[config.mk]
export PLATFORM = ihp-sg13g2
export DESIGN_NAME = wr_ingress
export DESIGN_NICKNAME = d
export VERILOG_FILES = /design/src/rtl/fifo_pkg.sv /design/src/rtl/sync_r2w.sv /design/src/rtl/wr_ingress.sv
export SDC_FILE = /design/constraint.sdc
export NUM_CORES = 1
export LEC_CHECK = 0
export ABC_AREA = 0
export BUFFER_PORTS_ARGS = -buffer_cell sg13g2_buf_2
export CAP_MARGIN = 20
export CORE_MARGIN = 20
export CORE_UTILIZATION = 40
export DETAILED_ROUTE_END_ITERATION = 6
export PLACE_DENSITY = 0.63
export SLEW_MARGIN = 20
export SYNTH_ARGS = -nofsm -noshare
export SYNTH_HDL_FRONTEND = slang
export SYNTH_HIERARCHICAL = 1
export SYNTH_SLANG_ARGS = --single-unit
[constraint.sdc]
create_clock -name wclk -period 1.6 [get_ports wclk]
set_clock_uncertainty 0.15 [all_clocks]
set_input_delay 0.32 -clock wclk [delete_from_list [all_inputs] [get_ports wclk]]
set_output_delay 0.32 -clock wclk [all_outputs]
set_load 0.1 [all_outputs]
[src/rtl/fifo_pkg.sv]
// Shared definitions for the asynchronous FIFO: skid-buffer occupancy encoding
// and Gray-to-binary conversion.
package fifo_pkg;

  localparam int GRAY_MAX_W = 32;

  typedef enum logic [1:0] {
    CNT_EMPTY = 2'd0,
    CNT_ONE   = 2'd1,
    CNT_TWO   = 2'd2
  } cnt_e;

  // Width-generic: callers zero-extend a narrower Gray code and truncate the result.
  // Leading zero bits of the Gray code become leading zero bits of the binary value.
  function automatic logic [GRAY_MAX_W-1:0] gray2bin(input logic [GRAY_MAX_W-1:0] g);
    logic [GRAY_MAX_W-1:0] b;
    b[GRAY_MAX_W-1] = g[GRAY_MAX_W-1];
    for (int i = GRAY_MAX_W - 2; i >= 0; i--) begin
      b[i] = b[i+1] ^ g[i];
    end
    return b;
  endfunction

endpackage

[src/rtl/sync_r2w.sv]
// Two-flop synchronizer that carries the read-domain Gray pointer into wclk.
module sync_r2w #(
  parameter int W = 4
) (
  input  logic         wclk,
  input  logic         wrst_n,
  input  logic [W-1:0] d_i,
  output logic [W-1:0] q_o
);

  logic [W-1:0] wq1_q;
  logic [W-1:0] wq2_q;

  always_ff @(posedge wclk or negedge wrst_n) begin
    if (!wrst_n) begin
      wq1_q <= '0;
      wq2_q <= '0;
    end else begin
      wq1_q <= d_i;
      wq2_q <= wq1_q;
    end
  end

  assign q_o = wq2_q;

endmodule

[src/rtl/wr_ingress.sv]
// Write-side ingress of the async FIFO: 2-entry skid buffer in front of the
// full-flag block, read-pointer synchronizer, and write-side fill level.
module wr_ingress
  import fifo_pkg::*;
#(
  parameter int addr_width   = 3,
  parameter int data_width   = 8,
  parameter int afull_thresh = 6
) (
  input  logic                  wclk,
  input  logic                  wrst_n,
  input  logic                  s_valid,
  input  logic [data_width-1:0] s_data,
  output logic                  s_ready,
  input  logic [addr_width:0]   rptr_gray,
  input  logic [addr_width:0]   wptr,
  input  logic                  wfull,
  output logic                  winc,
  output logic [data_width-1:0] wdata,
  output logic [addr_width:0]   wq2_rptr,
  output logic [addr_width:0]   wlevel,
  output logic                  walmost_full
);

  localparam int PW = addr_width + 1;
  localparam logic [PW-1:0] AFULL = PW'(afull_thresh);

  cnt_e                  cnt_q, cnt_d;
  logic [data_width-1:0] head_q, head_d;
  logic [data_width-1:0] tail_q, tail_d;
  logic                  s_ready_q;
  logic                  acc;
  logic                  pop;

  assign acc     = s_valid && s_ready_q;
  assign winc    = (cnt_q != CNT_EMPTY) && !wfull;
  assign pop     = winc;
  assign s_ready = s_ready_q;
  assign wdata   = head_q;

  always_comb begin
    cnt_d  = cnt_q;
    head_d = head_q;
    tail_d = tail_q;
    case (cnt_q)
      CNT_EMPTY: begin
        if (acc) begin
          head_d = s_data;
          cnt_d  = CNT_ONE;
        end
      end
      CNT_ONE: begin
        case ({acc, pop})
          2'b10: begin
            tail_d = s_data;
            cnt_d  = CNT_TWO;
          end
          2'b01:   cnt_d  = CNT_EMPTY;
          2'b11:   head_d = s_data;
          default: cnt_d  = CNT_ONE;
        endcase
      end
      CNT_TWO: begin
        // s_ready is low here, so only a pop can occur.
        if (pop) begin
          head_d = tail_q;
          cnt_d  = CNT_ONE;
        end
      end
      default: cnt_d = CNT_EMPTY;
    endcase
  end

  always_ff @(posedge wclk or negedge wrst_n) begin
    if (!wrst_n) begin
      cnt_q     <= CNT_EMPTY;
      head_q    <= '0;
      tail_q    <= '0;
      s_ready_q <= 1'b0;
    end else begin
      cnt_q     <= cnt_d;
      head_q    <= head_d;
      tail_q    <= tail_d;
      s_ready_q <= (cnt_d != CNT_TWO);
    end
  end

  sync_r2w #(.W(PW)) u_sync_r2w (
    .wclk   (wclk),
    .wrst_n (wrst_n),
    .d_i    (rptr_gray),
    .q_o    (wq2_rptr)
  );

  logic [PW-1:0] rbin;
  logic [PW-1:0] diff;
  logic [PW-1:0] wlevel_q;
  logic          walmost_q;

  // Modular subtraction covers pointer wrap through the MSB.
  assign rbin = PW'(gray2bin(GRAY_MAX_W'(wq2_rptr)));
  assign diff = wptr - rbin;

  always_ff @(posedge wclk or negedge wrst_n) begin
    if (!wrst_n) begin
      wlevel_q  <= '0;
      walmost_q <= 1'b0;
    end else begin
      wlevel_q  <= diff;
      walmost_q <= (diff >= AFULL);
    end
  end

  assign wlevel       = wlevel_q;
  assign walmost_full = walmost_q;

endmodule
==> impl_metrics.ini, run 1 <==
[route]
drt-pass1-iter-count = 4
detail_route.wl_per_cell_um = 22.75
via_per_inst = 5.916
ant_nets = 0
wl_metal2_mm = 2.564
route.metal4.wl_um = 194
wirelength_mm = 4.868
wl_metal3_mm = 2.109
vias = 1266
drcViolationCount = 0
drtIter0Drc = 56

[sta]
fin_ws_ps = 187.2
finalHoldViolCount = 0
slew_violations = 0
tightest_slew_ps = 327.8
rsz0062_at_grt = no
fmax_mhz = 707.8
layout_min_cycle_time_ps = 1413
holdWs_ps = 38.07
drv_fanout = 0
slew_headroom_pct = 86.93
setup_viol_count_final = 0
period_share_pct = 88.30

[global_route]
grt_pass1_vias = 1280
grt_overflow_total = 0
grt_pass1_wl_mm = 7.833
grt_max_degree = 9
grt_usage_pct = 4.695
antenna_found_initial = 0

[floorplanning]
start_util_pct = 42.11
core_sq_um = 6592
taps = 0
die_y_um = 123.3
die_w_um = 123.3
rows = 21
io_pins = 39
die-area_sq_um = 15200

[cells_and_area]
final_cells = 214
antenna_cells = 0
area_growth_pct = 21.83
fin_area_sq_um = 3382
nNetsFinal = 229
final_common_cell = buf_2
final_cell_mix = 38 x buf_2, 29 x dfrbpq_1, 20 x buf_1
drive_above_1_share_pct = 24.30

[synthesis]
syn_area_sq_um = 2776
synth_warnings = 4
ys_types = 23
ys_ff_latch = 32
synth_nets = 172
seq_area_frac_synth_pct = 56.47
syn_avg_cell_area_sq_um = 18.26
synthCells = 152

[clocking]
cts_setup_buffers = 0
clock_sinks = 32
cts_max_path_buffers = 2
ctsResizeCount = 0
cts_tree = done
clock-root-buffer = buf_4
htree_num_levels = 3
clk_latency_ps = 220
cts_buffers = 9
clkTransAtPathRegs_ps = 40
hold_buffers = 0

[setup_path]
max_stage_delay_ps = 230
crit_path_max_fanout = 8
critical_path_class = reg2reg
path_buf_inv = 0
worstPathArrival_ps = 1340
critPathRequiredTime_ps = 1530
cp_slowest_cell = dfrbpq_2
worst_setup_path_end_kind = flip-flop
path_delay_family = XOR/XNOR gates
worst_setup_path_start_kind = flip-flop
crit_chain = xnor2_1 -> xnor2_1 -> nand2b_1 -> a221oi_1 -> or3_1 -> a221oi_1

[placement]
dp_hpwl_mm = 3.823
portBuffers = 38
dp.cells = 198
place_area_sq_um = 3201
gp_congestion = 0.5193
place_ws_ps = 140.6

[flow_run]
maxCapViolCount = 0

[power_and_ir_drop]
irDropWorstVdd_mv = 5.093
powerDensity_nw_per_um2 = 857.0
leakage_uw = 0.2208

[run_status]
status = complete, no violations

[hold_path]
hold_path_class = in2reg
metal layers:
layer   GRT usage, %  share of wire, %  vias up
Metal2         11.56                53      552
Metal4        0.1230               4.0        0
Metal3         7.586                43       42
Metal5             0                 0        -
Metal1             -                 -      672
sequential cells by signal, indices dropped and copies added, names as in the netlist:
name              count
wlevel                4
cnt_q                 2
u_sync_r2w/wq1_q      4
wdata                 8
tail_q                8
s_ready               1
walmost_full          1
u_sync_r2w/q_o        4
synth_stat cells:
| cell type | n | area share [%] |
|---|---|---|
| nand3_1 | 5 | 1.6 |
| and2_1 | 8 | 2.6 |
| a221oi_1 | 4 | 2.1 |
| buf_8 | 1 | 0.85 |
| a21oi_1 | 15 | 4.9 |
| mux2_1 | 9 | 5.9 |
| nand4_1 | 2 | 0.78 |
| and3_1 | 1 | 0.46 |
| or3_1 | 1 | 0.46 |
| nor3_1 | 6 | 2.0 |
| dfrbpq_1 | 32 | 56 |
| buf_1 | 6 | 1.6 |
| nand2_1 | 13 | 3.4 |
| nor2b_1 | 4 | 1.3 |
| o21ai_1 | 15 | 4.9 |
| xor2_1 | 1 | 0.52 |
| xnor2_1 | 8 | 4.2 |
| nor2_1 | 7 | 1.8 |
| nor4_1 | 2 | 0.78 |
| or2_1 | 2 | 0.65 |
| a21o_1 | 1 | 0.46 |
| inv_1 | 5 | 0.98 |
| nand2b_1 | 4 | 1.3 |
power by group:
part | internal [uW] | total, uW | switching [uW]
clock | 254 | 441 | 186
combinational | 275 | 958 | 684
sequential | 1420 | 1500 | 83.7
metrics by stage:
stage / power [uW] / util, % / TNS (ps)
3_5_place_dp: 2477 / 48.55 / 0
4_1_cts: 2924 / 51.31 / 0
2_1_floorplan: 2236 / - / -11.12
3_3_place_gp: 2462 / 48.55 / 0
5_1_grt: 3017 / 51.31 / 0
6_report: 2898 / 51.31 / 0
cells by family after synthesis:
group	after synthesis	share of synthesized area [%]
flops	32	56.47
buf+inv	12	3.399
xor+xnor	9	4.706
mux	9	5.882
simple gates	55	17.19
compound gates	35	12.35
final timing paths:
| path | startpoint | slack (ps) | endpoint | cells past startpoint |
|---|---|---|---|---|
| max | u_sync_r2w/q_o[3] | 190 | walmost_full | 6 |
| min | rptr_gray[3] | 40 | u_sync_r2w/wq1_q[3] | 1 |
| max reg2reg | u_sync_r2w/q_o[3] | 190 | walmost_full | 6 |
| min reg2reg | u_sync_r2w/wq1_q[1] | 50 | u_sync_r2w/q_o[1] | 0 |
| max in group asynchronous | wrst_n | 830 | wdata[5] | 2 |
| min in group asynchronous | wrst_n | 170 | tail_q[0] | 1 |
area by class of cell:
| type | instances | area [sq um] |
|---|---|---|
| clock buffer | 16 | 181.4 |
| fill | 380 | 3210 |
| inverter | 5 | 27.22 |
| multi-input combinational | 108 | 1114 |
| sequential | 32 | 1573 |
| timing repair buffer | 53 | 486.3 |
Note: power is estimated with default switching activity, not from simulation.
==> run 2, diff against run 1 <==
--- a/config.mk
+++ b/config.mk
@@ -6,12 +6,12 @@
 export NUM_CORES = 1
 export LEC_CHECK = 0
 export ABC_AREA = 0
-export BUFFER_PORTS_ARGS = -buffer_cell sg13g2_buf_2
 export CAP_MARGIN = 20
 export CORE_MARGIN = 20
 export CORE_UTILIZATION = 40
 export DETAILED_ROUTE_END_ITERATION = 6
-export PLACE_DENSITY = 0.63
+export DONT_BUFFER_PORTS = 1
+export PLACE_DENSITY = 0.56
 export SLEW_MARGIN = 20
 export SYNTH_ARGS = -nofsm -noshare
 export SYNTH_HDL_FRONTEND = slang
==> impl_metrics.ini, run 2 (synthesized netlist as in run 1, its figures left out) <==
[setup_path]
critical_path_class = reg2reg
rrSetupSlack_ps = 140
crit-reg2reg-launch = u_sync_r2w/q_o[3]
worst_setup_path_end_kind = flip-flop
worst_setup_path_start_kind = flip-flop
endpoint = walmost_full
crit_path_max_fanout = 8
r2r_cells = 6
worstPathArrival_ps = 1390
crit_start = u_sync_r2w/q_o[3]
r2r-end = walmost_full
critPathRequiredTime_ps = 1530

[cells_and_area]
nNetsFinal = 194
fill_cells = 394
multi_input_area_sq_um = 1114
antenna_cells = 0
fin_area_sq_um = 3066
drive_above_1_share_pct = 7.821
final_cells = 179
final_common_cell = dfrbpq_1
final_cell_mix = 29 x dfrbpq_1, 19 x buf_1, 15 x o21ai_1, 15 x a21oi_1, 13 x nand2_1
area_growth_pct = 10.46
regArea_sq_um = 1573

[placement]
portBuffers = 0
gp_congestion = 0.5023
dp_hpwl_mm = 3.599
place_ws_ps = 166.9
dp.cells = 159
place_area_sq_um = 2820

[clocking]
clock-root-buffer = buf_4
clkTransAtPathRegs_ps = 40
cts_tree = done
htree_num_levels = 3
clk_latency_ps = 220
cts_setup_buffers = 0
cts_max_path_buffers = 2
clock_sinks = 32
cts_buffers = 9

[floorplanning]
die_w_um = 123.3
die_y_um = 123.3
io_pins = 39
start_util_pct = 42.11
die-area_sq_um = 15200
taps = 0
rows = 21
core_sq_um = 6592

[power_and_ir_drop]
irDropWorstVdd_mv = 4.837
leakage_uw = 0.2349
powerDensity_nw_per_um2 = 902.7

[sta]
period_share_pct = 91.30
rsz0062_at_grt = no
fin_ws_ps = 139.1
holdWs_ps = 31.06
layout_min_cycle_time_ps = 1461
setup_viol_count_final = 0
tightest_slew_ps = 438.8
slew_violations = 0
fmax_mhz = 684.5
finalHoldViolCount = 0
drv_fanout = 0
slew_headroom_pct = 82.50

[global_route]
grt_max_degree = 33
antenna_found_initial = 0
grt_pass1_wl_mm = 7.596
grt_usage_pct = 4.602
grt_pass1_vias = 1165
grt_overflow_total = 0

[route]
drt-pass1-iter-count = 4
vias = 1131
highest_layer = Metal4
wirelength_mm = 4.731
ant_nets = 0
drtIter0Drc = 56
wl_metal2_mm = 2.602
wl_metal3_mm = 2.086
route.metal4.wl_um = 42
via_per_inst = 6.318
detail_route.wl_per_cell_um = 26.43
drcViolationCount = 0

[run_status]
status = complete, no violations

[flow_run]
maxCapViolCount = 0

[hold_path]
hold_path_class = in2reg
==> run 2: per-stage QoR <==
step / power [uW] / utilization (%) / setup TNS (ps)
6_report: 2768 / 46.52 / 0
5_1_grt: 2882 / 46.52 / 0
4_1_cts: 2794 / 46.52 / 0
3_5_place_dp: 2344 / 42.77 / 0
3_3_place_gp: 2325 / 42.77 / 0
2_1_floorplan: 2236 / - / -11.12
==> run 2: layer usage <==
layer | up-vias | track usage [%]
Metal4 | 0 | 0
Metal2 | 518 | 12.02
Metal3 | 10 | 7.011
Metal1 | 603 | -
Metal5 | - | 0
==> run 2: worst min path at each step <==
stage | to | from | slack (ps) | depth (start not counted)
after floorplan | u_sync_r2w/q_o[1] | u_sync_r2w/wq1_q[1] | 30 | 0
after global placement | u_sync_r2w/q_o[1] | u_sync_r2w/wq1_q[1] | 40 | 0
after detailed placement | u_sync_r2w/q_o[2] | u_sync_r2w/wq1_q[2] | 30 | 0
after CTS | wlevel[1] | wptr[1] | 20 | 1
after global routing | wlevel[1] | wptr[1] | 10 | 1
final | wlevel[1] | wptr[1] | 30 | 1
==> run 2: critical path, cell delays in order (launching register included) <==
cell      delay, ps
dfrbpq_2        230
xnor2_1         150
xnor2_1         250
nand2b_1        140
a221oi_1        110
or3_1           170
a221oi_1        130
==> run 2: power breakdown <==
part / internal [uW] / switching [uW]
clock network: 254 / 187
logic: 182 / 225
registers: 1420 / 503
==> run 2: layout make-up <==
type	count	share of cell area, %
Timing Repair Buffer	18	5.562
Clock buffer	16	5.917
Sequential cell	32	51.30
Inverter	5	0.8876
Multi-Input combinational cell	108	36.33
==> run 2: timing repair <==
action                                 CTS  global route
endpoints found under the hold margin    4             0
setup endpoints to repair                0             0
gates resized for setup                  0             0
hold buffers                             4             0
==> run 3, diff against run 2 <==
--- a/config.mk
+++ b/config.mk
@@ -11,9 +11,9 @@
 export CORE_UTILIZATION = 40
 export DETAILED_ROUTE_END_ITERATION = 6
 export DONT_BUFFER_PORTS = 1
+export MAX_ROUTING_LAYER = Metal4
 export PLACE_DENSITY = 0.56
 export SLEW_MARGIN = 20
 export SYNTH_ARGS = -nofsm -noshare
 export SYNTH_HDL_FRONTEND = slang
-export SYNTH_HIERARCHICAL = 1
 export SYNTH_SLANG_ARGS = --single-unit
==> impl_metrics.ini, run 3 <==
[power_and_ir_drop]
leakage_uw = 0.2654
powerDensity_nw_per_um2 = 898.2
finalPower_uw = 2862
irDropWorstVdd_mv = 5.691

[cells_and_area]
drive_above_1_share_pct = 10.65
multi_input_area_sq_um = 1266
final_cell_mix = 31 x dfrbpq_1, 26 x mux2_1, 15 x buf_1
nNetsFinal = 184
final_cells = 169
fill_cells = 420
area_growth_pct = 6.813
antenna_cells = 0
regArea_sq_um = 1569
final_common_cell = dfrbpq_1

[clocking]
clk_latency_ps = 230
hold_buffers = 4
clock-root-buffer = buf_4
htree_num_levels = 3
cts_buffers = 9
cts_max_path_buffers = 2
cts_tree = done
clock_sinks = 32
ctsResizeCount = 0
cts_setup_buffers = 0
clkTransAtPathRegs_ps = 40

[synthesis]
synthTopCellsByArea = dfrbpq_1 53%, mux2_1 16%, xnor2_1 3.4%
syn_area_sq_um = 2983
synthCells = 146
yosys.area.top_type_share_pct = 52.56
synth_warnings = 1
ys_ff_latch = 32
yosysMostFrequentCell = dfrbpq_1
synth_nets = 166
syn_avg_cell_area_sq_um = 20.43
ys_types = 28
synth_commonest_cells = 32 x dfrbpq_1, 26 x mux2_1, 13 x nor2_1
synth_top_area_cell = dfrbpq_1
seq_area_frac_synth_pct = 52.56
ys.flop_type = dfrbpq_1

[setup_path]
max_stage_delay_ps = 250
crit_path_max_fanout = 8
worst_setup_path_end_kind = flip-flop
path_delay_family = compound AO/OA/AOI/OAI gates
worst_setup_path_start_kind = flip-flop
cp_slowest_cell = xnor2_1
critical_path_class = reg2reg
path_buf_inv = 1
crit_chain = xnor2_1 -> buf_2 -> a21oi_1 -> or4_1 -> a221oi_1 -> nor4_2
worstPathArrival_ps = 1400
critPathRequiredTime_ps = 1560

[floorplanning]
core_sq_um = 7145
rows = 22
io_pins = 39
die_w_um = 126.4
start_util_pct = 41.75
die-area_sq_um = 15970
taps = 0
die_y_um = 126.4

[sta]
holdWs_ps = 26.07
fin_ws_ps = 161.1
slew_violations = 0
period_share_pct = 89.93
finalHoldViolCount = 0
setup_viol_count_final = 0
slew_headroom_pct = 82.12
rsz0062_at_grt = no
fin_setup_tns_ps = 0
drv_fanout = 0
tightest_slew_ps = 448.4
layout_min_cycle_time_ps = 1439
fmax_mhz = 695.0

[route]
drt-pass1-iter-count = 4
via_per_inst = 6.834
vias = 1155
ant_nets = 0
detail_route.wl_per_cell_um = 30.53
drtIter0Drc = 107
wirelength_mm = 5.160
drcViolationCount = 0

[flow_run]
maxCapViolCount = 0

[global_route]
grt_pass1_wl_mm = 8.193
grt_usage_pct = 6.821
grt_max_degree = 33
grt_pass1_vias = 1197
antenna_found_initial = 0
grt_overflow_total = 0

[placement]
gp_congestion = 0.6433
portBuffers = 0
place_ws_ps = 196.6
dp_hpwl_mm = 3.604
dp.cells = 149

[hold_path]
hold_path_class = in2reg

[run_status]
status = complete, no violations
-- run 3: cell types whose count changed after synthesis, moves of 5 or more --
cell and delta:
nand2_1 -8, nor2_1 +6, a21oi_1 -7, o21ai_1 -10
and2_1 -7, buf_1 -5, mux2_1 +17
-- run 3: logic make-up (layout without fill, tap and decap cells) --
family	count (synthesis)	in the layout	synth area share [%]
simple gates	45	45	14.29
flops	32	32	52.56
buf+inv	12	35	4.988
compound gates	22	22	7.967
xor+xnor	9	9	4.380
mux	26	26	15.82
-- run 3: through the flow --
stage | instance area (sq um) | utilization, %
after detailed placement | 2939 | 41.14
final | 3186 | 44.59
after global routing | 3186 | 44.59
after global placement | 2939 | 41.14
after CTS | 3186 | 44.59
after floorplan | 2985 | -
-- run 3: cell type report --
class	count	area share, %
Inverter	5	0.8542
Multi-Input combinational cell	102	39.75
Sequential cell	32	49.26
Clock buffer	16	5.695
Timing Repair Buffer	14	4.442
-- run 3: power by group --
group / internal (uW) / switching, uW
combinational: 241 / 208
clock: 255 / 209
sequential: 1420 / 530
total: 1910 / 946
-- run 3: worst reg2reg max path, stage by stage, from the launching register on --
cell	delay (ps)
dfrbpq_2	240
xnor2_1	250
buf_2	200
a21oi_1	80
or4_1	170
a221oi_1	180
nor4_2	60
-- run 3: final timing paths --
check                                    start             endpoint  slack, ps  cells after the start
setup / recovery             u_sync_r2w.q_o[3]         walmost_full        160                      6
hold / removal                         wptr[1]            wlevel[1]         30                      1
setup reg to reg             u_sync_r2w.q_o[3]         walmost_full        160                      6
hold reg to reg            u_sync_r2w.wq1_q[1]    u_sync_r2w.q_o[1]         30                      0
max in group asynchronous               wrst_n  u_sync_r2w.wq1_q[1]       1230                      0
min in group asynchronous               wrst_n            tail_q[6]         40                      0
-- run 3: layer usage --
layer | GRT usage, % | wire length, um | part of all wire [%]
Metal2 | 13.04 | 2707 | 52
Metal3 | 7.252 | 2290 | 44
Metal4 | 0.02990 | 162 | 3.1
Metal5 | - | 0 | 0
